**config.mk**
```make
export PLATFORM = ihp-sg13g2
export DESIGN_NAME = fp16_add_scheduler_flat
export DESIGN_NICKNAME = d
export VERILOG_FILES = /design/src/rtl/fp16_add_scheduler_if.sv /design/src/rtl/fp16_add_scheduler.sv /design/src/flat_wrapper.sv
export SDC_FILE = /design/constraint.sdc
export NUM_CORES = 1
export LEC_CHECK = 0
export ABC_AREA = 1
export BUFFER_PORTS_ARGS = -buffer_cell sg13g2_buf_1
export CAP_MARGIN = 15
export CELL_PAD_IN_SITES_DETAIL_PLACEMENT = 1
export CELL_PAD_IN_SITES_GLOBAL_PLACEMENT = 2
export CORE_UTILIZATION = 33
export DETAILED_ROUTE_END_ITERATION = 10
export GPL_TIMING_DRIVEN = 0
export PLACE_DENSITY_LB_ADDON = 0.1
export SLEW_MARGIN = 20
export SYNTH_ARGS = -nofsm -noshare
export SYNTH_HDL_FRONTEND = slang
export SYNTH_SLANG_ARGS = --single-unit
```
**constraint.sdc**
```tcl
create_clock -name clk -period 3.9 [get_ports clk]
set_input_delay 0 -clock clk [delete_from_list [all_inputs] [get_ports clk]]
set_output_delay 0 -clock clk [all_outputs]
set_load 0.05 [all_outputs]
```
**src/rtl/fp16_add_scheduler_if.sv**
```systemverilog
// -----------------------------------------------------------------------------
// fp16_add_scheduler_if
//   Bundles every non-clock/reset signal of the shared FP16 adder scheduler.
//   There are three groups:
//     requester side : req_valid, req_a, req_b, req_ready
//     adder side     : add_start, add_fp1, add_fp2, add_done, add_result
//     result side    : res_valid, res_data, res_ready, plus busy / protocol_err
//   Per-requester buses are packed with requester i at [16i+15:16i].
//   modport slave  : the scheduler itself.
//   modport master : the environment (requesters, adder, result consumers).
// -----------------------------------------------------------------------------
interface fp16_add_scheduler_if #(
  parameter int NUM_REQ = 4
);
  // requester request channel
  logic [NUM_REQ-1:0]    req_valid;
  logic [NUM_REQ*16-1:0] req_a;
  logic [NUM_REQ*16-1:0] req_b;
  logic [NUM_REQ-1:0]    req_ready;

  // shared adder operand / result channel
  logic                  add_start;
  logic [15:0]           add_fp1;
  logic [15:0]           add_fp2;
  logic                  add_done;
  logic [15:0]           add_result;

  // per-requester result channel
  logic [NUM_REQ-1:0]    res_valid;
  logic [NUM_REQ*16-1:0] res_data;
  logic [NUM_REQ-1:0]    res_ready;

  // status
  logic                  busy;
  logic                  protocol_err;

  modport slave (
    input  req_valid, req_a, req_b,
    output req_ready,
    output add_start, add_fp1, add_fp2,
    input  add_done, add_result,
    output res_valid, res_data,
    input  res_ready,
    output busy, protocol_err
  );

  modport master (
    output req_valid, req_a, req_b,
    input  req_ready,
    input  add_start, add_fp1, add_fp2,
    output add_done, add_result,
    input  res_valid, res_data,
    output res_ready,
    input  busy, protocol_err
  );
endinterface

```
**src/rtl/fp16_add_scheduler.sv**
```systemverilog
// -----------------------------------------------------------------------------
// fp16_add_scheduler
//   Time-shares one pipelined FP16 adder between NUM_REQ requesters.
//   Each cycle a round-robin arbiter grants at most one eligible requester.
//   The grant means a valid request with no operation outstanding.
//   The granted operands go to the adder with a one-cycle start strobe.
//   A tag pipeline remembers who owns each in-flight operation.
//   When the adder reports done, the result goes to the owner's result slot.
//   The slot holds the result until that requester accepts it.
//
// Ports
//   clk   : rising-edge clock
//   nRST  : asynchronous active-low reset, discards all in-flight work
//   bus   : fp16_add_scheduler_if.slave, which carries:
//     req_valid/req_a/req_b  in   per-requester operation request
//     req_ready              out  one-hot combinational grant
//     add_start/fp1/fp2      out  registered adder start + operands
//     add_done/add_result    in   adder completion strobe + result
//     res_valid/res_data     out  per-requester held result
//     res_ready              in   per-requester result accept
//     busy                   out  registered OR of pending flags
//     protocol_err           out  sticky: done/tag misalignment seen
//
// Parameters
//   NUM_REQ     : requester count (2..16), must match the interface
//   ADD_LATENCY : add_start -> add_done latency of the adder (1..8)
// -----------------------------------------------------------------------------
module fp16_add_scheduler #(
  parameter  int NUM_REQ     = 4,
  parameter  int ADD_LATENCY = 3,
  localparam int ID_W        = $clog2(NUM_REQ)
) (
  input  logic                       clk,
  input  logic                       nRST,
  fp16_add_scheduler_if.slave        bus
);

  // ---------------------------------------------------------------------------
  // State
  // ---------------------------------------------------------------------------
  logic                   add_start_q;
  logic [15:0]            add_fp1_q;
  logic [15:0]            add_fp2_q;
  logic [ID_W-1:0]        issue_id_q;     // owner of the op currently on add_start
  logic [ID_W-1:0]        rr_ptr_q;
  logic [NUM_REQ-1:0]     pending_q;
  logic [NUM_REQ-1:0]     pending_d;
  logic [NUM_REQ-1:0]     res_valid_q;
  logic [NUM_REQ-1:0]     res_valid_d;
  logic [15:0]            res_data_q [NUM_REQ];
  logic                   busy_q;
  logic                   protocol_err_q;

  logic [ADD_LATENCY-1:0] tag_vld_q;
  logic [ID_W-1:0]        tag_id_q [ADD_LATENCY];

  // ---------------------------------------------------------------------------
  // Arbitration
  // ---------------------------------------------------------------------------
  logic [NUM_REQ-1:0]     eligible;
  logic [ID_W-1:0]        cand_id [NUM_REQ];
  logic                   grant_vld;
  logic [ID_W-1:0]        grant_id;
  logic [ID_W-1:0]        rr_next;
  logic [NUM_REQ-1:0]     consume;

  assign eligible = bus.req_valid & ~pending_q;
  assign consume  = res_valid_q & bus.res_ready;

  // cand_id[k] is the requester inspected at search position k.
  // It is rr_ptr + k, wrapped modulo NUM_REQ.
  // NUM_REQ need not be a power of two, so the wrap is an explicit compare.
  generate
    for (genvar gi = 0; gi < NUM_REQ; gi++) begin : g_cand
      logic [ID_W:0] cand_sum;
      assign cand_sum    = {1'b0, rr_ptr_q} + (ID_W+1)'(gi);
      assign cand_id[gi] = (cand_sum >= (ID_W+1)'(NUM_REQ))
                           ? ID_W'(cand_sum - (ID_W+1)'(NUM_REQ))
                           : cand_sum[ID_W-1:0];
    end
  endgenerate

  // The loop runs from the far end back toward rr_ptr.
  // So the eligible requester nearest to rr_ptr is the last to assign, and it wins.
  always_comb begin
    grant_vld = 1'b0;
    grant_id  = '0;
    for (int k = NUM_REQ - 1; k >= 0; k--) begin
      if (eligible[cand_id[k]]) begin
        grant_vld = 1'b1;
        grant_id  = cand_id[k];
      end
    end
  end

  always_comb begin
    bus.req_ready = '0;
    if (grant_vld) begin
      bus.req_ready[grant_id] = 1'b1;
    end
  end

  assign rr_next = (grant_id == ID_W'(NUM_REQ - 1)) ? '0 : grant_id + 1'b1;

  // ---------------------------------------------------------------------------
  // Tag pipeline tail / writeback decode
  // ---------------------------------------------------------------------------
  // Stage 0 is loaded from the registered start strobe.
  // An op started in cycle S therefore reaches the tail in cycle S+ADD_LATENCY.
  // That is the cycle in which the adder raises add_done.
  logic            tail_vld;
  logic [ID_W-1:0] tail_id;
  logic            wb_fire;
  logic            proto_mismatch;

  assign tail_vld       = tag_vld_q[ADD_LATENCY-1];
  assign tail_id        = tag_id_q[ADD_LATENCY-1];
  assign wb_fire        = tail_vld & bus.add_done;
  // There are two error cases:
  //   - an expected result that never arrived
  //   - a result that nobody owns
  assign proto_mismatch = tail_vld ^ bus.add_done;

  // ---------------------------------------------------------------------------
  // Pending / result-valid next state
  // ---------------------------------------------------------------------------
  // Grant, writeback and consume may each touch a different requester in one cycle.
  // They cannot hit the same requester:
  //   - a pending requester is never granted
  //   - a slot is only written while its owner is pending and not yet holding a result
  always_comb begin
    pending_d   = pending_q & ~consume;
    res_valid_d = res_valid_q & ~consume;
    if (grant_vld) begin
      pending_d[grant_id] = 1'b1;
    end
    if (wb_fire) begin
      res_valid_d[tail_id] = 1'b1;
    end
  end

  // ---------------------------------------------------------------------------
  // Issue, arbitration pointer, bookkeeping
  // ---------------------------------------------------------------------------
  always_ff @(posedge clk or negedge nRST) begin
    if (!nRST) begin
      add_start_q    <= 1'b0;
      add_fp1_q      <= '0;
      add_fp2_q      <= '0;
      issue_id_q     <= '0;
      rr_ptr_q       <= '0;
      pending_q      <= '0;
      res_valid_q    <= '0;
      busy_q         <= 1'b0;
      protocol_err_q <= 1'b0;
    end else begin
      add_start_q <= grant_vld;
      if (grant_vld) begin
        add_fp1_q  <= bus.req_a[{grant_id, 4'h0} +: 16];
        add_fp2_q  <= bus.req_b[{grant_id, 4'h0} +: 16];
        issue_id_q <= grant_id;
        rr_ptr_q   <= rr_next;
      end
      pending_q   <= pending_d;
      res_valid_q <= res_valid_d;
      busy_q      <= |pending_d;
      if (proto_mismatch) begin
        protocol_err_q <= 1'b1;
      end
    end
  end

  // ---------------------------------------------------------------------------
  // Tag pipeline: {valid, owner id}, shifted every cycle
  // ---------------------------------------------------------------------------
  always_ff @(posedge clk or negedge nRST) begin
    if (!nRST) begin
      tag_vld_q <= '0;
      for (int k = 0; k < ADD_LATENCY; k++) begin
        tag_id_q[k] <= '0;
      end
    end else begin
      tag_vld_q[0] <= add_start_q;
      tag_id_q[0]  <= issue_id_q;
      for (int k = 1; k < ADD_LATENCY; k++) begin
        tag_vld_q[k] <= tag_vld_q[k-1];
        tag_id_q[k]  <= tag_id_q[k-1];
      end
    end
  end

  // ---------------------------------------------------------------------------
  // Per-requester result slots
  // ---------------------------------------------------------------------------
  // A slot is only written on writeback to its own id.
  // So a held, unaccepted result stays stable until it is consumed.
  generate
    for (genvar gi = 0; gi < NUM_REQ; gi++) begin : g_slot
      always_ff @(posedge clk or negedge nRST) begin
        if (!nRST) begin
          res_data_q[gi] <= '0;
        end else if (wb_fire && (tail_id == ID_W'(gi))) begin
          res_data_q[gi] <= bus.add_result;
        end
      end
      assign bus.res_data[gi*16 +: 16] = res_data_q[gi];
    end
  endgenerate

  // ---------------------------------------------------------------------------
  // Outputs
  // ---------------------------------------------------------------------------
  assign bus.add_start    = add_start_q;
  assign bus.add_fp1      = add_fp1_q;
  assign bus.add_fp2      = add_fp2_q;
  assign bus.res_valid    = res_valid_q;
  assign bus.busy         = busy_q;
  assign bus.protocol_err = protocol_err_q;

endmodule

```
**src/flat_wrapper.sv**
```systemverilog
// flat-port wrapper written by rule: the top's interface ports become plain ports
module fp16_add_scheduler_flat 
#(
  parameter  int NUM_REQ     = 4,
  parameter  int ADD_LATENCY = 3,
  localparam int ID_W        = $clog2(NUM_REQ)
)
  (clk, nRST, bus_req_valid, bus_req_a, bus_req_b, bus_req_ready, bus_add_start, bus_add_fp1, bus_add_fp2, bus_add_done, bus_add_result, bus_res_valid, bus_res_data, bus_res_ready, bus_busy, bus_protocol_err);
  fp16_add_scheduler_if #(.NUM_REQ(NUM_REQ)) bus_i ();
  input  logic clk;
  input  logic nRST;
  input wire logic [$bits(bus_i.req_valid)-1:0] bus_req_valid;
  input wire logic [$bits(bus_i.req_a)-1:0] bus_req_a;
  input wire logic [$bits(bus_i.req_b)-1:0] bus_req_b;
  output wire logic [$bits(bus_i.req_ready)-1:0] bus_req_ready;
  output wire logic [$bits(bus_i.add_start)-1:0] bus_add_start;
  output wire logic [$bits(bus_i.add_fp1)-1:0] bus_add_fp1;
  output wire logic [$bits(bus_i.add_fp2)-1:0] bus_add_fp2;
  input wire logic [$bits(bus_i.add_done)-1:0] bus_add_done;
  input wire logic [$bits(bus_i.add_result)-1:0] bus_add_result;
  output wire logic [$bits(bus_i.res_valid)-1:0] bus_res_valid;
  output wire logic [$bits(bus_i.res_data)-1:0] bus_res_data;
  input wire logic [$bits(bus_i.res_ready)-1:0] bus_res_ready;
  output wire logic [$bits(bus_i.busy)-1:0] bus_busy;
  output wire logic [$bits(bus_i.protocol_err)-1:0] bus_protocol_err;
  assign bus_i.req_valid = bus_req_valid;
  assign bus_i.req_a = bus_req_a;
  assign bus_i.req_b = bus_req_b;
  assign bus_req_ready = bus_i.req_ready;
  assign bus_add_start = bus_i.add_start;
  assign bus_add_fp1 = bus_i.add_fp1;
  assign bus_add_fp2 = bus_i.add_fp2;
  assign bus_i.add_done = bus_add_done;
  assign bus_i.add_result = bus_add_result;
  assign bus_res_valid = bus_i.res_valid;
  assign bus_res_data = bus_i.res_data;
  assign bus_i.res_ready = bus_res_ready;
  assign bus_busy = bus_i.busy;
  assign bus_protocol_err = bus_i.protocol_err;
  fp16_add_scheduler #(.NUM_REQ(NUM_REQ), .ADD_LATENCY(ADD_LATENCY)) u_core (.clk(clk), .nRST(nRST), .bus(bus_i));
endmodule
```
# == After elaboration in Yosys (flattened, before gate mapping) ==
# Cells that the tools add are included.
# op_classes
n_addsub,8
div_mod_pow,0
order_cmp,12
n_reduce_logical,8
n_mul,0
n_mux,28
eq_ne,4
n_bitwise,10
shifts,2
# ops
cell,count
64-bit by 7-bit variable part select with 16-bit output,2
2-bit by 3-bit < comparator with 1-bit output (second input constant),6
2-bit two-way mux,9
4-bit AND,4
4-bit two-way mux,3
1-bit two-way mux,10
3-bit greater-or-equal comparator (second input constant),3
1-bit binary-select mux with 2-bit select,4
4-bit NOT,2
4-bit OR,2
2-bit by 1-bit subtractor with 2-bit output (second input constant),4
2-bit by 2-bit adder with 3-bit output (second input constant),2
2-bit equality test (second input constant),3
1-bit logical AND,6
1-bit demux with 2-bit select,2
2-bit by 1-bit greater-or-equal comparator with 1-bit output (second input constant),2
4-bit OR reduction,1
2-bit by 1-bit adder with 3-bit output (second input constant),1
2-bit by 3-bit greater-or-equal comparator with 1-bit output (second input constant),1
2-bit by 1-bit adder with 2-bit output (second input constant),1
2-bit by 1-bit equality test with 1-bit output (second input constant),1
2-bit zero test,1
1-bit AND,1
1-bit bitwise XOR,1
# totals
inputBits,155
reg_bits,120
mem_bits_ro,0
elab_cells,89
latchBits,0
n_memories,0
mem_bits_rw,0

# == Longest topological paths before layout ==
# Gate-level depths: netlist (run 1).
# logic_depth
depth_word,16
depth_mapped,18

# == Worst setup path after synthesis (run 1) ==
# No wires, ideal clock.
# synth_timing
kind,flip-flop to flip-flop
from,reg u_core.rr_ptr_q[0]
to,"reg u_core.busy_q, in the netlist u_core.bus.busy"
setup_slack_ps,2187
n_path_buf,2
required_time_ps,3776
path_stages_with_launch,13
arrival_time_ps,1589
setup_time_ps,124
path_cell_list,dfrbpq_1 buf_16 nand3_1 nand2_2 nand2_1 nand2_1 nand2b_1 nand2_2 a21oi_2 buf_8 nor3_1 a21oi_1 nand3_1
# synth_via
elab_chain_cells,16
elab_cells_between_ends,39
# synth_lines
item,line,source
from (decl),fp16_add_scheduler.sv:45,logic [ID_W-1:0] rr_ptr_q;
from (signal assigned),fp16_add_scheduler.sv:162,rr_ptr_q <= rr_next;
2-bit by 2-bit adder with 3-bit output,fp16_add_scheduler.sv:76,"assign cand_sum = {1'b0, rr_ptr_q} + (ID_W+1)'(gi);"
3-bit greater-or-equal comparator or 2-bit by 1-bit subtractor with 2-bit output (tied branches),"fp16_add_scheduler.sv:77, fp16_add_scheduler.sv:78",
2-bit two-way mux,fp16_add_scheduler.sv:78,? ID_W'(cand_sum - (ID_W+1)'(NUM_REQ))
1-bit binary-select mux with 2-bit select,fp16_add_scheduler.sv:89,if (eligible[cand_id[k]]) begin
1-bit two-way mux (implied by the code),fp16_add_scheduler.sv:89,
2-bit two-way mux (4 in series),fp16_add_scheduler.sv:89,
2-bit by 3-bit < comparator with 1-bit output (implied by the code) or 2-bit by 1-bit greater-or-equal comparator with 1-bit output (tied branches),fp16_add_scheduler.sv:135,pending_d[grant_id] = 1'b1;
1-bit logical AND (implied by the code),fp16_add_scheduler.sv:135,
1-bit two-way mux (implied by the code),fp16_add_scheduler.sv:135,
1-bit demux with 2-bit select,fp16_add_scheduler.sv:135,
4-bit OR (no source line),-,
4-bit two-way mux *,fp16_add_scheduler.sv:134,if (grant_vld) begin
4-bit OR reduction *,fp16_add_scheduler.sv:166,busy_q <= |pending_d;
to (signal assigned),fp16_add_scheduler.sv:166,
to (decl),fp16_add_scheduler.sv:51,logic busy_q;
# Every way passes the cells marked *; elsewhere a longest branch is shown, timed or not. The select of a mux whose other input is x is not followed.
# A chain may end at the register's enable or synchronous reset.

# == Worst setup path after layout (run 1) ==
# layout_timing
from,reg u_core.rr_ptr_q[0]
to,"reg u_core.add_fp2_q[15], in the netlist u_core.bus.add_fp2[15]"
# layout_via
elab_chain_cells,10
elab_cells_between_ends,32
# layout_lines
item,line,source
2-bit by 2-bit adder with 3-bit output,fp16_add_scheduler.sv:76,
3-bit greater-or-equal comparator or 2-bit by 1-bit subtractor with 2-bit output (tied branches),"fp16_add_scheduler.sv:77, fp16_add_scheduler.sv:78",
2-bit two-way mux,fp16_add_scheduler.sv:78,
1-bit binary-select mux with 2-bit select,fp16_add_scheduler.sv:89,
1-bit two-way mux (implied by the code),fp16_add_scheduler.sv:89,
2-bit two-way mux (4 in series),fp16_add_scheduler.sv:89,
64-bit by 7-bit variable part select with 16-bit output,fp16_add_scheduler.sv:160,"add_fp2_q <= bus.req_b[{grant_id, 4'h0} +: 16];"
to (signal assigned),fp16_add_scheduler.sv:160,
to (decl),fp16_add_scheduler.sv:43,logic [15:0] add_fp2_q;
# Parallel ways exist; a longest one is shown, timed or not. The select of a mux whose other input is x is not followed.

==> results of run 1 <==
## logic make-up after synthesis
| kind of cell | count (synthesis) | share of synthesized area |
|---|---|---|
| buffers and inverters | 76 | 0.07330 |
| AO/OA/AOI/OAI | 105 | 0.08978 |
| XOR/XNOR | 2 | 0.002690 |
| flip-flops | 120 | 0.5447 |
| AND/OR/NAND/NOR | 359 | 0.2895 |
## placed cells by master, fill, tap and decap left out
master,count
a21o_1,3
a21oi_1,31
a21oi_2,1
buf_1,340
buf_16,17
buf_2,9
buf_8,47
dfrbpq_1,120
dlygate4sd3_1,108
inv_1,38
inv_2,3
inv_8,1
nand2_1,104
nand2_2,20
nand2b_1,36
nand2b_2,1
nand3_1,109
nor2_1,12
nor2_2,4
nor2b_1,64
nor2b_2,8
nor3_1,1
o21ai_1,70
xnor2_1,2
## repair_timing
action                                 CTS  global route
hold buffers                           108             0
endpoints found under the hold margin  106             0
setup buffers                            0             0
resized for setup                        0             0
## per-layer routing
layer   GRT usage  up-vias  routed length, um
Metal1          -     3246                  -
Metal2     0.2622     3048              19940
Metal3     0.1722      143              17040
Metal4   0.007216        0               1249
Metal5          0        -                  0
## state kept, by name (all words and copies together), names as in the netlist
register / flops
u_core.issue_id_q: 2
u_core.bus.add_fp1: 16
u_core.tag_id_q: 4
u_core.bus.busy: 1
u_core.rr_ptr_q: 2
u_core.bus.add_start: 1
u_core.bus.res_data: 64
u_core.bus.protocol_err: 1
u_core.pending_q: 4
u_core.bus.res_valid: 4
u_core.bus.add_fp2: 16
u_core.tail_id: 2
u_core.tag_vld_q: 3
## worst max path at each step
stage / slack (ns) / end / startpoint / cells after the start
2_1_floorplan: 2.19 / u_core.bus.busy / u_core.rr_ptr_q[0] / 12
3_3_place_gp: 0.80 / u_core.bus.res_data[40] / nRST / 1
3_5_place_dp: 1.72 / u_core.bus.add_fp1[1] / u_core.rr_ptr_q[0] / 18
4_1_cts: 1.01 / u_core.bus.add_fp1[6] / u_core.rr_ptr_q[0] / 19
5_1_grt: 0.83 / u_core.bus.add_fp2[15] / u_core.rr_ptr_q[0] / 19
6_report: 1.02 / u_core.bus.add_fp2[15] / u_core.rr_ptr_q[0] / 19
## metrics by stage
stage / utilization / hold slack, ns
after floorplan: - / 0.07382
after global placement: 0.3957 / 0.1552
after detailed placement: 0.4095 / 0.1544
after CTS: 0.5127 / 0.007828
after global routing: 0.5127 / 0.03953
final: 0.5127 / 0.01940
## layout make-up
type | instances | share of cell area
buffer | 42 | 0.03576
sequential | 120 | 0.3576
inverter | 34 | 0.01236
timing repair buffer | 430 | 0.2494
clock inverter | 8 | 0.002649
clock buffer | 49 | 0.09149
multi-input combinational | 466 | 0.2507
## worst register-to-register path: stages (launching register included)
cell	delay, ns
dfrbpq_1	0.21
buf_16	0.10
nand3_1	0.16
nand3_1	0.10
nand2_2	0.06
nand2_2	0.05
nand2_2	0.06
nand2_2	0.04
nand2_2	0.05
buf_8	0.08
buf_1	0.18
nor2_2	0.23
buf_8	0.14
buf_1	0.28
nand2_2	0.09
nand3_1	0.05
dlygate4sd3_1	0.38
nor2b_1	0.04
dlygate4sd3_1	0.39
nor2b_2	0.06
## report_power, final
part | switching, uW | internal, uW
Combinational | 2410 | 1710
Sequential | 185 | 2490
Clock | 487 | 1220
==> out/results.txt, run 1 <==
setup TNS - 0 ns
DR DRC count - 0
fmax - 0.3469 GHz
Synth top area share - 0.5447
most common cell in the synthesized netlist - dfrbpq_1
Max Slew Vio Count - 0
Post-Layout Cell Count - 1149
Filler cells - 2216
placeable core region - 32060 um^2
R2R depth - 19
flop2flop setup slack - 1.02 ns
placed inst area - 13130 um^2
YS warnings - 1
cell row count - 47
Synth Instances - 662
Critical Path Most Common Cell - nand2_2
terminus of the critical flop-to-flop path - u_core.bus.add_fp2[15]
Area contributors post-synth - dfrbpq_1 54%, nand3_1 9.2%, nand2_1 7.0%
post-route ant nets - 0
clk_skew - 0.006456 ns
Cell variety after synth - 23
CP Class - reg2reg
IO Pins - 262
vias - 6437
Starting Density - 0.3366
endpoints failing hold - 0
leading register cell type out of synthesis - dfrbpq_1
ant diodes - 0
clock transition at the registers of the reported paths - 0.03 ns
dpl ws - 1.716 ns
synthesis-stage register bit count - 120
worst path bufs/invs - 7
post-route cell area - 16440 um^2
Min-Delay Endpoint - u_core.bus.add_fp2[11]
Reg area - 5879 um^2
clock net sink count - 120
status - finished, violations left
Final Cycle Share - 0.7391
maximum resistive drop on vdd - 7422 uV
leading area contributor after synthesis - dfrbpq_1
violated checks - fanout limit
Pre-antenna DRT Iters - 6
Tap Cells - 0
layout cell share with drive strength beyond 1 - 0.09661
R2R Path Start - u_core.rr_ptr_q[0]
Worst-Skew Late Latency - 0.36 ns
Final Setup Violations - 0
sequential fraction of the synthesis area - 0.5447
average size of a mapped cell - 16.30 um^2
CTS H-tree lvls - 5
RSZ-0062 raised after global routing - no
PortBufs - 261
footprint of the multi-input gates - 4122 um^2
first-pass GRT wire length - 55.13 mm
initial drt markers - 290
max-cap violations - 0
crit path cell chain - buf_16 > nand3_1 > nand3_1 > nand2_2 > nand2_2 > nand2_2 > nand2_2 > nand2_2 > buf_8 > buf_1 > nor2_2 > buf_8 > buf_1 > nand2_2 > nand3_1 > dlygate4sd3_1 > nor2b_1 > dlygate4sd3_1 > nor2b_2
Clock Tree Root - buf_8
top cells by count, synth - 120 x dfrbpq_1, 109 x nand3_1, 104 x nand2_1
area grow syn2layout - 52.34%
Power per Cell Area - 516.9 nW/um^2
initial antenna violation count - 0
Slew @ Worst Pin - 0.3283 ns
Die X - 215.8 um
Net Count, Synth - 817
drt wl/cell - 33.27 um
number of global-route vias before repair - 7074
Synth Cell Area - 10790 um^2
Avg Vias per Cell - 5.602
Hold Path Depth - 5
die area - 46590 um^2
Critical Path Slowest Stage Cell - dlygate4sd3_1
startpoint type of the worst setup path - register
Max clock buf depth - 3
Post-Place Cells - 984
Max FO, Critical Path - 8
Final WS setup - 1.018 ns
CP arrival - 3.12 ns
Crit path required time - 4.14 ns
overall routing resource usage - 0.1080
GP Congestion - 0.5980
Crit. End Element - register
LEAKAGE - 1.007 uW
largest net degree at the start of global routing - 17
Crit path largest cell delay - 0.39 ns
HP Class - in2reg
family with the most delay on the worst path - buffers and inverters
GR Overflow Total - 0
slew margin rel. - 0.8691
Tmin final - 2.882 ns
Total Power - 8498 uW
TritonCTS buffer count - 49
hold path start - bus_req_b[59]
DPL Wire Length - 29.88 mm
die height - 215.8 um
final net count - 1298
max-fanout violation count - 1
CTS tree - built
drt total wl - 38.22 mm
Note: power is estimated with default switching activity, not from simulation.
==> run 2, diff against run 1 <==
Settings changed: CORE_UTILIZATION 33 to 31.
Clock period 3.9 ns to 2.91 ns, I/O delays scaled along.
==> out/results.txt, run 2 (synthesis results as in run 1) <==
DPL Wire Length - 30.20 mm
clock transition at the registers of the reported paths - 0.03 ns
clock net sink count - 120
Pre-antenna DRT Iters - 4
flop2flop setup slack - 0.24 ns
Slew @ Worst Pin - 0.2816 ns
slew margin rel. - 0.8877
largest net degree at the start of global routing - 17
Largest register FFs - 64
Max clock buf depth - 3
Tmin final - 2.667 ns
Power per Cell Area - 692.1 nW/um^2
Die X - 221.6 um
violated checks - fanout limit
placed inst area - 13120 um^2
GP Congestion - 0.6155
Worst-Skew Late Latency - 0.37 ns
Tap Cells - 0
max-fanout violation count - 1
fmax - 0.3750 GHz
max-cap violations - 0
PortBufs - 261
vias - 6444
RSZ-0062 raised after global routing - no
overall routing resource usage - 0.1038
layout cell share with drive strength beyond 1 - 0.1017
final net count - 1299
Starting Density - 0.3194
clk_skew - 0.01265 ns
Core Util, Final - 0.4872
DR DRC count - 0
CTS H-tree lvls - 5
CTS tree - built
Final Cycle Share - 0.9165
Final Setup Violations - 0
Total Power - 11390 uW
ant diodes - 0
post-route cell area - 16460 um^2
Crit. End Element - register
Crit path required time - 3.15 ns
Min-Delay Endpoint - u_core.bus.add_start
initial drt markers - 316
Max FO, Critical Path - 8
TritonCTS buffer count - 49
CP Class - reg2reg
Hold Path Depth - 5
maximum resistive drop on vdd - 6667 uV
hold path start - bus_req_valid[1]
die area - 49100 um^2
most frequent cells in the layout - 336 x buf_1, 120 x dfrbpq_1, 109 x nand3_1
IO Pins - 262
Max Slew Vio Count - 0
startpoint type of the worst setup path - register
area grow syn2layout - 52.56%
R2R depth - 20
initial antenna violation count - 0
R2R Path Start - u_core.rr_ptr_q[0]
die height - 221.6 um
first-pass GRT wire length - 56.04 mm
terminus of the critical flop-to-flop path - u_core.bus.add_fp2[7]
drt wl/cell - 33.08 um
HP Class - in2reg
status - finished, violations left
LEAKAGE - 1.114 uW
endpoints failing hold - 0
drt total wl - 38.05 mm
Clock Tree Root - buf_8
GR Overflow Total - 0
commonest non-fill, non-tap cell in the layout - buf_1
CP arrival - 2.90 ns
post-route ant nets - 0
Avg Vias per Cell - 5.603
placeable core region - 33790 um^2
number of global-route vias before repair - 7173
Filler cells - 2343
cell row count - 48
[run 2: final cells by class]
type | count | area [um^2] | area share
clock buffer | 49 | 1504 | 0.09136
buffer | 42 | 587.9 | 0.03571
timing repair buffer | 431 | 4124 | 0.2505
inverter | 34 | 203.2 | 0.01234
multi-input combinational | 466 | 4122 | 0.2504
clock inverter | 8 | 43.55 | 0.002645
sequential | 120 | 5879 | 0.3571
[run 2: per-stage QoR]
stage          TNS [ns]  hold slack (ns)  std cells  setup slack [ns]
2_1_floorplan         0          0.07382        662             1.197
3_3_place_gp     -27.05           0.1564        923           -0.2800
3_5_place_dp          0           0.1620        983            0.6598
4_1_cts               0          0.02636       1147           0.04457
5_1_grt               0          0.06491       1150           0.04321
6_report              0          0.04492       1150            0.2430
[run 2: timing repair]
| item | in CTS | in global routing |
|---|---|---|
| endpoints found under the setup margin | 0 | 13 |
| resized for setup | 0 | 5 |
| endpoints found under the hold margin | 106 | 0 |
| setup buffers | 0 | 3 |
| hold buffers | 107 | 0 |
[run 2: critical path, cell delays in order (launching register included)]
cell	delay [ns]
dfrbpq_1	0.20
buf_16	0.09
inv_8	0.03
nand3_1	0.08
nand2_1	0.07
nand2_1	0.09
nand2_2	0.06
nand2_2	0.07
nand2_2	0.05
nand2_1	0.06
nand2_2	0.04
buf_8	0.07
buf_1	0.16
buf_2	0.15
buf_1	0.26
nand3_1	0.14
nand3_1	0.07
dlygate4sd3_1	0.37
nor2b_1	0.03
dlygate4sd3_1	0.38
nor2b_1	0.07
[run 2: layer usage]
layer	up-vias	global-route usage	wire, um
Metal5	-	0	0
Metal4	0	0.002502	1067
Metal3	125	0.1665	17200
Metal2	3072	0.2550	19780
Metal1	3247	-	-
[run 2: where the power goes]
part           switching (uW)  internal (uW)
combinational            3200           2310
sequential                245           3330
clock                     672           1630
total                    4120           7280
[run 2: worst max-delay path by stage]
stage,slack [ns],cells past startpoint,end,from
floorplan,1.20,12,u_core.bus.busy,u_core.rr_ptr_q[0]
global placement,-0.28,1,u_core.bus.res_data[43],nRST
detailed placement,0.66,18,u_core.bus.add_fp2[10],u_core.rr_ptr_q[0]
CTS,0.04,19,u_core.bus.add_fp1[0],u_core.rr_ptr_q[0]
global route,0.04,17,u_core.bus.add_fp2[7],u_core.rr_ptr_q[0]
finish,0.24,20,u_core.bus.add_fp2[7],u_core.rr_ptr_q[0]
==> run 3, diff against run 2 <==
Clock period 2.91 ns to 2.8 ns, I/O delays scaled along.
==> out/results.txt, run 3 (synthesis results as in run 1) <==
status - finished, violations left
violated checks - fanout limit
max-cap violations - 0
crit path cell chain - buf_16 > nand3_1 > nand3_1 > nand2_2 > nand2_2 > nand3_1 > nand2_2 > buf_8 > buf_1 > buf_2 > buf_1 > nand3_1 > nand3_1 > dlygate4sd3_1 > nor2b_1 > dlygate4sd3_1 > nor2b_1
CTS tree - built
Clock Tree Root - buf_8
Avg Vias per Cell - 5.644
CP arrival - 2.88 ns
Total Power - 11730 uW
Critical Path Slowest Stage Cell - dlygate4sd3_1
area grow syn2layout - 52.24%
endpoints failing hold - 0
Metal3 WL - 17.27 mm
WP depth - 17
Largest register FFs - 64
post-route ant nets - 0
clk_skew - 0.01327 ns
Routed Metal4 length - 883 um
Pre-antenna DRT Iters - 4
Worst-Skew Late Latency - 0.37 ns
DR DRC count - 0
GR Overflow Total - 0
TritonCTS buffer count - 49
most frequent cells in the layout - 332 x buf_1, 120 x dfrbpq_1, 109 x nand3_1
ant diodes - 0
clock transition at the registers of the reported paths - 0.03 ns
max-fanout violation count - 1
HP Class - in2reg
Max Slew Vio Count - 0
first-pass GRT wire length - 56.58 mm
footprint of the multi-input gates - 4122 um^2
initial drt markers - 308
worst path bufs/invs - 7
die height - 221.6 um
drt wl/cell - 33.54 um
clock net sink count - 120
IO Pins - 262
fmax - 0.3785 GHz
Starting Density - 0.3194
Final Cycle Share - 0.9435
cell row count - 48
LEAKAGE - 1.117 uW
family with the most delay on the worst path - buffers and inverters
RSZ-0062 raised after global routing - no
CTS H-tree lvls - 5
wire length on Metal2 - 20.32 mm
Critical Path Most Common Cell - nand3_1
maximum resistive drop on vdd - 6993 uV
Max FO, Critical Path - 8
flop2flop setup slack - 0.16 ns
Crit. End Element - register
largest net degree at the start of global routing - 17
Crit path required time - 3.04 ns
startpoint type of the worst setup path - register
vias - 6474
final net count - 1296
Hold Path Depth - 5
drt total wl - 38.48 mm
commonest non-fill, non-tap cell in the layout - buf_1
placeable core region - 33790 um^2
initial antenna violation count - 0
Slew @ Worst Pin - 0.3039 ns
Core Util, Final - 0.4862
PortBufs - 261
Final Setup Violations - 0
Reg area - 5879 um^2
CP Class - reg2reg
Crit path largest cell delay - 0.37 ns
Power per Cell Area - 714.2 nW/um^2
Tmin final - 2.642 ns
layout cell share with drive strength beyond 1 - 0.1029
die area - 49100 um^2
DPL Wire Length - 30.20 mm
slew margin rel. - 0.8788
overall routing resource usage - 0.1049
Tap Cells - 0
number of global-route vias before repair - 7226
GP Congestion - 0.6155
Post-CTS Setup Inserts - 0
Filler cells - 2340
Die X - 221.6 um
R2R depth - 17
Max clock buf depth - 3
==> run 3: worst paths after layout <==
kind                                                end               start
worst max-delay path             u_core.bus.add_fp1[11]  u_core.rr_ptr_q[0]
worst min-delay path               u_core.bus.add_start    bus_req_valid[1]
worst max register to register   u_core.bus.add_fp1[11]  u_core.rr_ptr_q[0]
worst min register to register       u_core.tag_id_q[3]  u_core.tag_id_q[5]
max in group asynchronous        u_core.bus.add_fp1[15]                nRST
min in group asynchronous       u_core.bus.res_data[62]                nRST
==> run 3: where the power goes <==
part | internal, uW | total [uW] | switching, uW
clock | 1700 | 2400 | 700
combinational | 2280 | 5620 | 3330
sequential | 3460 | 3720 | 254
total | 7440 | 11700 | 4290
==> run 3: stage by stage <==
| step | hold WS (ns) | TNS (ns) | worst slack [ns] | cell area, um^2 | std cells |
|---|---|---|---|---|---|
| 3_5_place_dp | 0.1620 | 0 | 0.5498 | 13120 | 983 |
| 5_1_grt | 0.06486 | 0 | 0.0005411 | 16430 | 1147 |
| 4_1_cts | 0.02636 | 0 | 0.01928 | 16420 | 1147 |
| 3_3_place_gp | 0.1564 | -40.25 | -0.3900 | 12690 | 923 |
| 2_1_floorplan | 0.07382 | 0 | 1.087 | 10790 | 662 |
| 6_report | 0.04422 | 0 | 0.1582 | 16430 | 1147 |
==> run 3: routing by layer <==
layer | share of wire | up-vias | GRT usage
Metal1 | - | 3238 | -
Metal2 | 0.53 | 3134 | 0.2562
Metal3 | 0.45 | 102 | 0.1667
Metal4 | 0.023 | 0 | 0.005719
Metal5 | 0 | - | 0
==> run 3: layout make-up <==
type	instances	share of cell area
buffer	42	0.03578
multi-input combinational	466	0.2509
inverter	34	0.01237
timing repair buffer	428	0.2489
sequential	120	0.3578
clock inverter	8	0.002650
clock buffer	49	0.09155
==> run 3: worst min-delay path: stages <==
cell and delay (ns):
buf_1 0.07, nand3_1 0.09, nand2_1 0.06, nor2_1 0.05, nand2_1 0.07
==> run 3: timing repair <==
| action | 4_1_cts | 5_1_grt |
|---|---|---|
| gates resized for setup | 0 | 7 |
| hold buffers | 107 | 0 |
| hold endpoints to repair | 106 | 0 |
| endpoints found under the setup margin | 0 | 15 |
